--- config.mk ---
export PLATFORM = ihp-sg13g2
export DESIGN_NAME = stream_histogram
export DESIGN_NICKNAME = d
export VERILOG_FILES = /design/src/rtl/stream_histogram.sv
export SDC_FILE = /design/constraint.sdc
export NUM_CORES = 2
export LEC_CHECK = 0
export BUFFER_PORTS_ARGS = -buffer_cell sg13g2_buf_4
export CORE_ASPECT_RATIO = 0.5
export CORE_MARGIN = 20
export CORE_UTILIZATION = 50
export CTS_CLUSTER_SIZE = 4
export DETAILED_ROUTE_END_ITERATION = 6
export GPL_ROUTABILITY_DRIVEN = 0
export PLACE_DENSITY = 0.66
export SYNTH_ARGS = -nofsm -noshare
export SYNTH_HDL_FRONTEND = slang
export SYNTH_SLANG_ARGS = --single-unit
--- constraint.sdc ---
create_clock -name clk -period 2.85 [get_ports clk]
set_input_delay 0.57 -clock clk [delete_from_list [all_inputs] [get_ports clk]]
set_output_delay 0.57 -clock clk [all_outputs]
set_load 0.005 [all_outputs]
--- src/rtl/stream_histogram.sv ---
// Multi-channel stream histogram: clears one bin RAM per channel, accumulates a frame of
// beats with a forwarded read-modify-write, then serves bins through a registered read port.
module stream_histogram #(
  parameter int DATA_W      = 8,
  parameter int CH          = 1,
  parameter int TOTAL_PIXEL = 256,
  parameter int CNT_W       = $clog2(TOTAL_PIXEL + 1),
  parameter int RD_CH_W     = (CH > 1) ? $clog2(CH) : 1
) (
  input  logic                   clk,
  input  logic                   rst,
  input  logic                   start,
  input  logic                   abort,
  input  logic [CH*DATA_W-1:0]   s_axis_tdata,
  input  logic                   s_axis_tvalid,
  output logic                   s_axis_tready,
  input  logic                   s_axis_tlast,
  input  logic                   rd_en,
  input  logic [RD_CH_W-1:0]     rd_ch,
  input  logic [DATA_W-1:0]      rd_bin,
  output logic                   rd_valid,
  output logic [CNT_W-1:0]       rd_data,
  output logic [1:0]             status,
  output logic [1:0]             err_code,
  output logic                   done
);

  localparam int BINS = 1 << DATA_W;

  localparam logic [1:0] ST_IDLE  = 2'd0;
  localparam logic [1:0] ST_BUSY  = 2'd1;
  localparam logic [1:0] ST_DONE  = 2'd2;
  localparam logic [1:0] ST_ERROR = 2'd3;

  localparam logic [1:0] ERR_NONE  = 2'd0;
  localparam logic [1:0] ERR_EARLY = 2'd1;
  localparam logic [1:0] ERR_MISS  = 2'd2;

  typedef enum logic [2:0] {
    S_IDLE,
    S_CLEAR,
    S_ACC,
    S_DRAIN,
    S_DONE,
    S_ERROR
  } state_t;

  state_t              state;
  logic [DATA_W-1:0]   clr_addr;
  logic [CNT_W-1:0]    pix_cnt;
  logic                s1_v;
  logic                drain_cnt;
  logic [1:0]          pend_err;
  logic [RD_CH_W-1:0]  rd_ch_q;
  logic [CH*CNT_W-1:0] q_flat;

  // A beat transfers on a rising edge where s_axis_tvalid && s_axis_tready; tready is
  // registered and only high during the accumulate phase.
  logic accept;
  logic last_beat;
  logic clr_we;
  logic rd_sel;

  assign accept    = s_axis_tvalid && s_axis_tready;
  assign last_beat = (pix_cnt == CNT_W'(TOTAL_PIXEL - 1));
  assign clr_we    = (state == S_CLEAR);
  assign rd_sel    = (state == S_DONE) || (state == S_ERROR);

  always_ff @(posedge clk or posedge rst) begin
    if (rst) begin
      state         <= S_IDLE;
      status        <= ST_IDLE;
      s_axis_tready <= 1'b0;
      done          <= 1'b0;
      err_code      <= ERR_NONE;
      clr_addr      <= '0;
      pix_cnt       <= '0;
      s1_v          <= 1'b0;
      drain_cnt     <= 1'b0;
      pend_err      <= ERR_NONE;
      rd_valid      <= 1'b0;
      rd_ch_q       <= '0;
    end else begin
      done     <= 1'b0;
      rd_valid <= 1'b0;
      s1_v     <= 1'b0;
      if (abort) begin
        state         <= S_IDLE;
        status        <= ST_IDLE;
        s_axis_tready <= 1'b0;
      end else begin
        case (state)
          S_IDLE, S_DONE, S_ERROR: begin
            if (state != S_IDLE) begin
              rd_valid <= rd_en;
              rd_ch_q  <= rd_ch;
            end
            if (start) begin
              state    <= S_CLEAR;
              status   <= ST_BUSY;
              err_code <= ERR_NONE;
              clr_addr <= '0;
              pix_cnt  <= '0;
            end
          end
          S_CLEAR: begin
            clr_addr <= clr_addr + DATA_W'(1);
            if (clr_addr == '1) begin
              state         <= S_ACC;
              s_axis_tready <= 1'b1;
            end
          end
          S_ACC: begin
            if (accept) begin
              s1_v    <= 1'b1;
              pix_cnt <= pix_cnt + CNT_W'(1);
              if (last_beat || s_axis_tlast) begin
                s_axis_tready <= 1'b0;
                state         <= S_DRAIN;
                drain_cnt     <= 1'b0;
                if (!last_beat)        pend_err <= ERR_EARLY;
                else if (!s_axis_tlast) pend_err <= ERR_MISS;
                else                   pend_err <= ERR_NONE;
              end
            end
          end
          S_DRAIN: begin
            drain_cnt <= 1'b1;
            if (drain_cnt) begin
              state    <= (pend_err == ERR_NONE) ? S_DONE : S_ERROR;
              status   <= (pend_err == ERR_NONE) ? ST_DONE : ST_ERROR;
              err_code <= pend_err;
              done     <= 1'b1;
            end
          end
          default: begin
            state  <= S_IDLE;
            status <= ST_IDLE;
          end
        endcase
      end
    end
  end

  for (genvar c = 0; c < CH; c++) begin : g_ch
    logic [CNT_W-1:0]  mem [BINS];
    logic [CNT_W-1:0]  mem_q;
    logic [CNT_W-1:0]  fwd_val;
    logic [CNT_W-1:0]  w_new;
    logic [DATA_W-1:0] pix;
    logic [DATA_W-1:0] s1_pix;
    logic              fwd_hit;

    assign pix   = s_axis_tdata[c*DATA_W +: DATA_W];
    // The RAM read for a beat misses only the write of the beat just before it.
    assign w_new = (fwd_hit ? fwd_val : mem_q) + CNT_W'(1);
    assign q_flat[c*CNT_W +: CNT_W] = mem_q;

    always_ff @(posedge clk) begin
      if (clr_we)    mem[clr_addr] <= '0;
      else if (s1_v) mem[s1_pix]   <= w_new;
      mem_q <= mem[rd_sel ? rd_bin : pix];
    end

    always_ff @(posedge clk or posedge rst) begin
      if (rst) begin
        s1_pix  <= '0;
        fwd_hit <= 1'b0;
        fwd_val <= '0;
      end else if (accept) begin
        s1_pix  <= pix;
        fwd_hit <= s1_v && (s1_pix == pix);
        fwd_val <= w_new;
      end
    end
  end

  always_comb begin
    rd_data = '0;
    for (int c = 0; c < CH; c++) begin
      if (rd_valid && (rd_ch_q == RD_CH_W'(c))) rd_data = q_flat[c*CNT_W +: CNT_W];
    end
  end

endmodule

--- ihp-sg13g2_excerpts/config.mk ---
# Excerpt of ihp-sg13g2/config.mk
# A value set with ?= is a default, which the design's own settings replace.
export DONT_USE_CELLS += \
sg13g2_lgcp_1 \
sg13g2_sighold \
sg13g2_slgcp_1 \
sg13g2_dfrbp_2
export MIN_ROUTING_LAYER    ?= Metal2
export MAX_ROUTING_LAYER    ?= Metal5
--- ihp-sg13g2_excerpts/tech.lef ---
# Excerpt of ihp-sg13g2/lef/sg13g2_tech.lef
LAYER Metal1
  TYPE ROUTING ;
  DIRECTION HORIZONTAL ;
  PITCH 0.42 ;
  WIDTH 0.16 ;
END Metal1
LAYER Metal2
  TYPE ROUTING ;
  DIRECTION VERTICAL ;
  PITCH 0.48 ;
  WIDTH 0.20 ;
END Metal2
LAYER Metal3
  TYPE ROUTING ;
  DIRECTION HORIZONTAL ;
  PITCH 0.42 ;
  WIDTH 0.20 ;
END Metal3
LAYER Metal4
  TYPE ROUTING ;
  DIRECTION VERTICAL ;
  PITCH 0.48 ;
  WIDTH 0.20 ;
END Metal4
LAYER Metal5
  TYPE ROUTING ;
  DIRECTION HORIZONTAL ;
  PITCH 0.42 ;
  WIDTH 0.20 ;
END Metal5
# Excerpt of ihp-sg13g2/lef/sg13g2_stdcell.lef
SITE CoreSite
  CLASS CORE ;
  SIZE 0.48 BY 3.78 ;
END CoreSite
--- ihp-sg13g2_excerpts/setRC.tcl ---
# Excerpt of ihp-sg13g2/setRC.tcl
# Resistance in kohm and capacitance in pF, per um of wire. Final timing uses extracted values instead.
set_layer_rc -layer Metal2 -resistance 2.53519E-03 -capacitance 1.69121E-04
set_layer_rc -layer Metal3 -resistance 1.54329E-03 -capacitance 1.82832E-04
set_layer_rc -layer Metal4 -resistance 6.31424E-04 -capacitance 1.66454E-04
set_layer_rc -layer Metal5 -resistance 6.84051E-04 -capacitance 8.57431E-05
set_wire_rc -signal -resistance 2.07259E-03 -capacitance 1.73072E-04
set_wire_rc -clock -resistance 2.48603E-03 -capacitance 1.44812E-04
--- ihp-sg13g2_excerpts/cells.lib ---
/* An excerpt, not the whole library; the values are those that the flow read. It holds, for a
   selection of cell families, the type with the most total area after synthesis. Some cells of the
   worst setup path after synthesis are included. Some of that path's arcs have their delay table,
   in full. Where several tables fit an arc's edges, the slowest sets its delay; tables that set no
   delay on this path are left out. Further tables are examples, with their first few index points
   only. Other cells, attributes and tables are omitted. */
/* ihp-sg13g2/lib/sg13g2_stdcell_typ_1p20V_25C.lib */
library (sg13g2_stdcell_typ_1p20V_25C) {
  delay_model : table_lookup;
  capacitive_load_unit (1,pf);
  leakage_power_unit : "1pW";
  time_unit : "1ns";
  voltage_unit : "1V";
  nom_temperature : 25;
  nom_voltage : 1.2;
  operating_conditions (sg13g2_stdcell_typ_1p20V_25C) {
    process : 1;
    temperature : 25;
    voltage : 1.2;
  }
  lu_table_template (TIMING_DELAY_7x7ds1) {
    variable_1 : input_net_transition;
    variable_2 : total_output_net_capacitance;
  }
  power_lut_template (passive_POWER_7x1ds1) {
    variable_1 : input_transition_time;
  }
  cell (sg13g2_a221oi_1) {
    area : 14.5152;
    pin (Y) {
      direction : "output";
      function : "!((A1*A2)+(B1*B2)+C1)";
      timing () {
        related_pin : "A2";
        timing_sense : negative_unate;
        timing_type : combinational;
        when : "(A1 * B1 * !B2 * !C1)";
        cell_rise (TIMING_DELAY_7x7ds1) {
          index_1 ("0.0186, 0.0966, 0.174, 0.3294, 0.6408, 1.263, 2.5074");
          index_2 ("0.001, 0.0234, 0.039, 0.0648, 0.108, 0.18, 0.3");
          values ( \
            "0.118621, 0.318279, 0.455509, 0.682144, 1.06126, 1.69295, 2.74547", \
            "0.148888, 0.349803, 0.48724, 0.714417, 1.09371, 1.72585, 2.77782", \
            "0.16945, 0.373222, 0.510878, 0.738071, 1.11769, 1.74922, 2.80309", \
            "0.200227, 0.415539, 0.554807, 0.782205, 1.16219, 1.79458, 2.84683", \
            "0.241427, 0.486626, 0.633852, 0.867223, 1.24912, 1.88153, 2.93511", \
            "0.2868, 0.592015, 0.759565, 1.01333, 1.41199, 2.05194, 3.10514", \
            "0.339234, 0.742133, 0.949066, 1.24206, 1.68704, 2.36914, 3.44898" \
          );
        }
      }
    }
    pin (A1) {
      direction : "input";
      capacitance : 0.00296655;
    }
    pin (A2) {
      direction : "input";
      capacitance : 0.00300247;
    }
    pin (B1) {
      direction : "input";
      capacitance : 0.00292453;
    }
    pin (B2) {
      direction : "input";
      capacitance : 0.00302059;
    }
    pin (C1) {
      direction : "input";
      capacitance : 0.0028559;
    }
  }
  cell (sg13g2_buf_8) {
    area : 23.5872;
    cell_leakage_power : 692.69;
    pin (X) {
      direction : "output";
      function : "A";
      timing () {
        related_pin : "A";
        timing_sense : positive_unate;
        timing_type : combinational;
        cell_fall (TIMING_DELAY_7x7ds1) {
          index_1 ("0.0186, 0.0966, 0.174, 0.3294, 0.6408, 1.263, 2.5074");
          index_2 ("0.001, 0.1872, 0.312, 0.5184, 0.864, 1.44, 2.4");
          values ( \
            "0.0630408, 0.128584, 0.164302, 0.222447, 0.319423, 0.480942, 0.749679", \
            "0.100198, 0.166951, 0.202729, 0.260967, 0.357986, 0.519298, 0.787991", \
            "0.124937, 0.193854, 0.229647, 0.287936, 0.384826, 0.546217, 0.814808", \
            "0.160674, 0.234479, 0.270332, 0.328381, 0.425315, 0.58644, 0.855168", \
            "0.209615, 0.292884, 0.329405, 0.386781, 0.483137, 0.643491, 0.912004", \
            "0.270826, 0.368124, 0.405768, 0.465241, 0.5607, 0.720198, 0.98756", \
            "0.347584, 0.465706, 0.509064, 0.569767, 0.666411, 0.82741, 1.09411" \
          );
        }
      }
    }
    pin (A) {
      direction : "input";
      capacitance : 0.00856578;
    }
  }
  cell (sg13g2_dfrbpq_1) {
    area : 48.9888;
    cell_leakage_power : 510.516;
    pin (Q) {
      direction : "output";
      function : "IQ";
    }
    pin (CLK) {
      direction : "input";
      capacitance : 0.00276968;
      internal_power () {
        rise_power (passive_POWER_7x1ds1) {
          index_1 ("0.0186, 0.0966, 0.174");
          values ( \
            "0.0110468, 0.0106605, 0.0106869" \
          );
        }
      }
    }
    pin (D) {
      direction : "input";
      capacitance : 0.00141962;
    }
    pin (RESET_B) {
      direction : "input";
      capacitance : 0.00508666;
    }
    ff (IQ,IQN) {
      clear : "RESET_B'";
      clocked_on : "CLK";
      next_state : "D";
    }
  }
  cell (sg13g2_mux2_1) {
    area : 18.144;
    cell_leakage_power : 246.339;
    pin (X) {
      direction : "output";
      function : "(!S*A0)+(S*A1)";
    }
    pin (A0) {
      direction : "input";
      capacitance : 0.00278055;
    }
    pin (A1) {
      direction : "input";
      capacitance : 0.00288461;
    }
    pin (S) {
      direction : "input";
      capacitance : 0.00505031;
    }
  }
  cell (sg13g2_nand2_1) {
    area : 7.2576;
    cell_leakage_power : 81.2456;
    pin (Y) {
      direction : "output";
      function : "!(A*B)";
    }
    pin (A) {
      direction : "input";
      capacitance : 0.00288593;
    }
    pin (B) {
      direction : "input";
      capacitance : 0.00297812;
    }
  }
  cell (sg13g2_o21ai_1) {
    area : 9.072;
    cell_leakage_power : 126.64;
    pin (Y) {
      direction : "output";
      function : "!((A1+A2)*B1)";
    }
    pin (A1) {
      direction : "input";
      capacitance : 0.00337155;
    }
    pin (A2) {
      direction : "input";
      capacitance : 0.0033406;
    }
    pin (B1) {
      direction : "input";
      capacitance : 0.00320963;
    }
  }
}
After elaboration in Yosys (flattened, before gate mapping) --
Memories as Yosys holds them, arrays and structs flattened. A register that Yosys moved wholly into a read port is not among the register bits. Cells that the tools add are included.
Word-level totals: word-level logic and storage cells 113, bits of input ports 24, RAM bits 2304, memories 1, register bits 50, output and inout port bits 16
Memories:
- g_ch[0].mem | depth 256, width 9, read ports 1, clocked after Yosys merged registers in 1, wr ports 1, line 146 | logic [CNT_W-1:0] mem [BINS];
Cells by class: add/subtract/negate cells 3, reduce and logical (&&, ||, !) cells 25, bitwise operators 2, mux-type cells 49, eq/ne operators 18
Operators with widths (number):
- $mux 9 | 5
- $mux 8 | 3
- $mux 1 | 21
- $reduce_and 4->1 | 5
- $add 9x1->9 const B | 2
- $mux 3 | 6
- $pmux 9 s2 | 1
- $pmux 8 s2 | 1
- $mux 2 | 7
- $ne 3x3->1 const B | 4
- $pmux 3 s4 | 1
- $eq 9x8->1 const B | 1
- $reduce_and 3->1 | 3
- $reduce_or 9->1 | 1
- $add 8x1->8 const B | 1
- $eq 8x8->1 | 1
- $eq 8x8->1 const B | 1
- $ne 2x2->1 const B | 4
- $reduce_bool 2->1 | 4
- $eq 3x2->1 const B | 2
- $eq 3x3->1 const B | 2
- $pmux 2 s3 | 1
- $reduce_bool 3->1 | 2
- $reduce_and 5->1 | 1
- 12 further kinds | 17

Depth between registers and ports, before layout --
depth in word-level cells 6, mapped depth 19, depth with buffers taken out 9

Worst setup path after synthesis --
Ideal clock, no wire load.
kind input-to-reg, from input port s_axis_tdata[2], to register g_ch[0].mem_q[0] (read register of g_ch[0].mem), path buffers 5, required time 2.732 ns, library setup time 0.118 ns, stages on the path 13, arrival time 1.876 ns, slack 0.856 ns, cells stage by stage buf_1 > inv_1 > mux2_2 > buf_8 > buf_8 > buf_16 > buf_8 > o21ai_1 > nand4_1 > a22oi_1 > nand4_1 > a221oi_1 > and3_1
On the way: longest elaborated chain between the ends 1
RTL lines:
- from (decl) | line 14 | input logic [CH*DATA_W-1:0] s_axis_tdata,
- $mux 8 | line 162 | mem_q <= mem[rd_sel ? rd_bin : pix];
- to (decl) | line 147 | logic [CNT_W-1:0] mem_q;
No other way between the ends. A chain may end at the register's enable or synchronous reset.

Final worst setup path --
from register state[2], to register g_ch[0].mem_q[0] (read register of g_ch[0].mem)
On the way: longest elaborated chain between the ends 3, elaborated cells between the ends (all ways) 4, those cells by class 2 x eq/ne; 1 x mux; 1 x reduce/logical
RTL lines:
- from (decl) | line 48 | state_t state;
- from (signal assigned) | line 130 | state <= (pend_err == ERR_NONE) ? S_DONE : S_ERROR;
- $eq 3x3->1 | line 67 | assign rd_sel = (state == S_DONE) || (state == S_ERROR);
- $logic_or 1x1->1 * | line 67
- $mux 8 * | line 162
Mark *: on every way between the ends. The rest lies on a longest branch, timed or not.

Cells and area after synthesis, for the excerpt's cell types --
Cells by type:
- dfrbpq_1 | number 2363, area 115760.5 sq um
- mux2_1 | number 1564, area 28377.2 sq um
- nand2_1 | number 1991, area 14449.9 sq um
- o21ai_1 | number 1312, area 11902.5 sq um
- buf_8 | number 387, area 9128.2 sq um
- a221oi_1 | number 71, area 1030.6 sq um
- types not in the excerpt (34) | number 2528, area 32881.6 sq um
- all cells | number 10216, area 213530.5 sq um

Slew, load and delay along the worst setup path after synthesis --
Ideal clock, no wire load.
Launch: kind input-to-reg, input arrival 0.5700 ns
Arc by arc:
- buf_1 | timing arc A to X, transitions rise to rise, input transition 0.0000 ns, output load 0.0144 pF, arc delay 0.0809 ns, output arrival 0.6509 ns
- inv_1 | timing arc A to Y, transitions rise to fall, input transition 0.0676 ns, output load 0.0090 pF, arc delay 0.0569 ns, output arrival 0.7078 ns
- mux2_2 | timing arc A0 to X, transitions fall to fall, input transition 0.0426 ns, output load 0.0113 pF, arc delay 0.1474 ns, output arrival 0.8552 ns
- buf_8 | timing arc A to X, transitions fall to fall, input transition 0.0491 ns, output load 0.0617 pF, arc delay 0.0991 ns, output arrival 0.9543 ns
- buf_8 | timing arc A to X, transitions fall to fall, input transition 0.0392 ns, output load 0.0630 pF, arc delay 0.0948 ns, output arrival 1.0490 ns
- buf_16 | timing arc A to X, transitions fall to fall, input transition 0.0394 ns, output load 0.0447 pF, arc delay 0.0808 ns, output arrival 1.1299 ns
- buf_8 | timing arc A to X, transitions fall to fall, input transition 0.0250 ns, output load 0.0408 pF, arc delay 0.0801 ns, output arrival 1.2100 ns
- o21ai_1 | timing arc A2 to Y, transitions fall to rise, input transition 0.0309 ns, output load 0.0031 pF, arc delay 0.0781 ns, output arrival 1.2881 ns
- nand4_1 | timing arc B to Y, transitions rise to fall, input transition 0.0692 ns, output load 0.0030 pF, arc delay 0.1046 ns, output arrival 1.3927 ns
- a22oi_1 | timing arc A2 to Y, transitions fall to rise, input transition 0.0771 ns, output load 0.0031 pF, arc delay 0.0965 ns, output arrival 1.4892 ns
- nand4_1 | timing arc B to Y, transitions rise to fall, input transition 0.0737 ns, output load 0.0030 pF, arc delay 0.1054 ns, output arrival 1.5946 ns
- a221oi_1 | timing arc A2 to Y, transitions fall to rise, input transition 0.0782 ns, output load 0.0025 pF, arc delay 0.1554 ns, output arrival 1.7501 ns
- and3_1 | timing arc A to X, transitions rise to rise, input transition 0.1050 ns, output load 0.0014 pF, arc delay 0.1256 ns, output arrival 1.8756 ns
End of the path: arrival time 1.8756 ns, required time 2.7317 ns, slack 0.8561 ns

==> flow_summary.ini <==
[yosys]
ys_ff_latch = 2363
synthTopCellsByCount = dfrbpq_1, nand2_1, mux2_1, o21ai_1, nand3_1
synthTopCellsByArea = dfrbpq_1, mux2_1, nand2_1, o21ai_1, buf_8
yosysTopAreaCell = dfrbpq_1
ys_warn_count = 1
synthCells = 10220
synth_seq_area_share = 0.5421
synth_area_mm2 = 0.2135
yosysTopAreaCellShare = 0.5421
yosysMostFrequentCell = dfrbpq_1
synth-main-ff-cell = dfrbpq_1
yosysUniqueCellTypes = 40
syn_area_per_cell_um2 = 20.90

[route]
vias = 89280
wirelength_um = 599800
metal2Wirelength_um = 251700
dr_wl_metal4_um = 29420
wl_metal3_um = 305700
wl_per_cell_um = 42.59
drt_first_pass_iters = 5
ant_nets = 0
via_per_inst = 6.340
drt_iter0_markers = 6444
drc = 0

[cts]
clk_pin_slew_ns = 0.02
cts_max_path_buffers = 4
clock_tree.root_cell = buf_16
clock_sinks = 2363
cts_made_buffers = 728
cts_htree_levels = 7
clock_latency_ns = 0.49
cts_tree = built

[power_and_ir_drop]
powerDensity_mw_per_mm2 = 399.8
vdd_drop_max_uv = 17060
leakagePower_uw = 11.98

[placed_design]
placed_area_mm2 = 0.2307
preCtsSetupSlack_ns = -0.3504
dpl.hpwl_um = 459800
portBuffers = 39

[die]
initial_utilization = 0.5053
placementRows = 121
fp.dieArea_mm2 = 0.4841
die_x_um = 964.2
die_y_um = 502.1
core_area_mm2 = 0.4226
taps = 0
io_pins = 40

[global_routing]
grt_max_degree = 17
grt.busiest_layer = Metal2
grtUsagemetal3 = 0.2902
antenna_found_initial = 5
grt-ovfl-total = 0
grt_usage = 0.1535
grt_pass1_wl_um = 821300
grt_pass1_vias = 90120
grt_use_metal2 = 0.3062
grtUsagemetal4 = 0.006715

[timing]
max_freq_mhz = 355.9
finalHoldViolCount = 0
setup-tns-final_ns = 0
finalWorstSetupSlack_ns = 0.04060
layout_min_cycle_time_ns = 2.809
timing.slew.headroom = 0.6681
tightest_slew_ns = 0.8322
maxSlewViolCount = 0
drv_fanout = 8
skew_ns = 0.02041
period_share = 0.9858
finalSetupViolCount = 0
finalHoldWorstSlack_ns = 0.2366

[cells_and_area]
utilization = 0.6302
drive_above_1_share = 0.1163
syn_to_final_growth_pct = 24.72
nets = 14060
design_area_mm2 = 0.2663

[outcome]
violations = max-fanout violations
status = finished, violations left

[flow_run]
drv_cap = 0

[setup_path]
end_kind = flop
crit_required_ns = 3.21
start_kind = flop
critPathArrivalTime_ns = 3.17
setup.worst_path.class = flop to flop
critical_path_peak_fanout = 8
r2r.worst_path.cells = 15

[min_path]
hold_depth = 2
hold_path.class = input pin to flop
worst max-delay path: stages (launching register included):
cell      delay [ns]
dfrbpq_1        0.18
nor2b_2         0.12
buf_8           0.11
buf_1           0.09
mux2_1          0.19
buf_2           0.16
buf_2           0.20
buf_1           0.20
nand2_1         0.08
nand3_1         0.05
nand4_1         0.28
a22oi_1         0.22
nand4_1         0.30
buf_4           0.16
a221oi_1        0.18
and3_1          0.15
state kept, by name (all words and copies together), names as in the netlist, 3 cells and up:
| name | count |
|---|---|
| g_ch.mem_q | 9 |
| state | 3 |
| clr_addr | 8 |
| g_ch.mem | 2304 |
| pix_cnt | 9 |
| g_ch.s1_pix | 8 |
| g_ch.fwd_val | 9 |
power breakdown:
group / switching, µW / internal (µW) / total (µW)
clock network: 14700 / 39400 / 54100
registers: 311 / 45300 / 45700
logic: 4230 / 2520 / 6760
total: 19200 / 87300 / 106000
area by class of cell:
cell class              instances  area (µm²)
fillers                     19470      156300
flip-flops and latches       2363      115800
multi-input cells            6650       78690
clock buffers                 777       35240
repair buffers               1922       19540
tie cells                    2313       16790
inverters                      54       293.9
diodes                          2       10.89
clock inverters                 1       5.443
kinds of logic after synthesis:
logic type,synth area share
buf+inv,0.08989
mux,0.1754
flops,0.5421
xor+xnor,0.001563
simple gates,0.1185
other cells,0.00003399
compound gates,0.07256
final timing paths:
kind,start,end,slack [ns]
max,state[2],g_ch[0].mem_q[0],0.04
min,rd_en,rd_valid,0.24
max reg2reg,state[2],g_ch[0].mem_q[0],0.04
min reg2reg,g_ch[0].mem[176][0],g_ch[0].mem[176][0],0.28
max in group asynchronous,rst,clr_addr[3],1.68
min in group asynchronous,rst,err_code[0],0.45
cells in the final DEF, fill, tap and decap left out, types with 26 or more instances in the layout:
cell type,netlist,final
a21oi_1,103,99
nor3_1,66,64
buf_4,348,228
buf_1,183,1122
a221oi_1,71,71
a21o_1,27,27
o21ai_1,1312,1312
inv_1,54,55
and2_1,54,53
or2_1,33,33
buf_16,36,792
nand2b_1,69,68
mux2_1,1564,1563
buf_8,387,162
tiehi,1,2313
buf_2,194,395
nand3_1,449,449
nand2_1,1991,1985
mux4_1,237,237
a22oi_1,117,117
nor2b_1,26,26
nor2_1,309,306
dfrbpq_1,2363,2363
nand4_1,96,96
metal layers:
metal   vias up  part of all wire
Metal5        -             0.022
Metal3     3599              0.51
Metal4      362             0.049
Metal2    42440              0.42
Metal1    42870                 -
metrics by stage:
| step | total power (µW) | instances |
|---|---|---|
| 2_1_floorplan | 49980 | 12530 |
| 3_3_place_gp | 52320 | 13290 |
| 3_5_place_dp | 52350 | 13290 |
| 4_1_cts | 105800 | 14070 |
| 5_1_grt | 107900 | 14080 |
| 6_report | 106500 | 14080 |
repair_timing:
| action | in CTS | in global routing |
|---|---|---|
| setup buffers | 1 | 7 |
| resized for setup | 18 | 40 |
| pin swaps | 5 | 12 |
| setup endpoints to repair | 36 | 219 |
| hold buffers | 0 | 0 |
(Power assumes the default switching activity.)
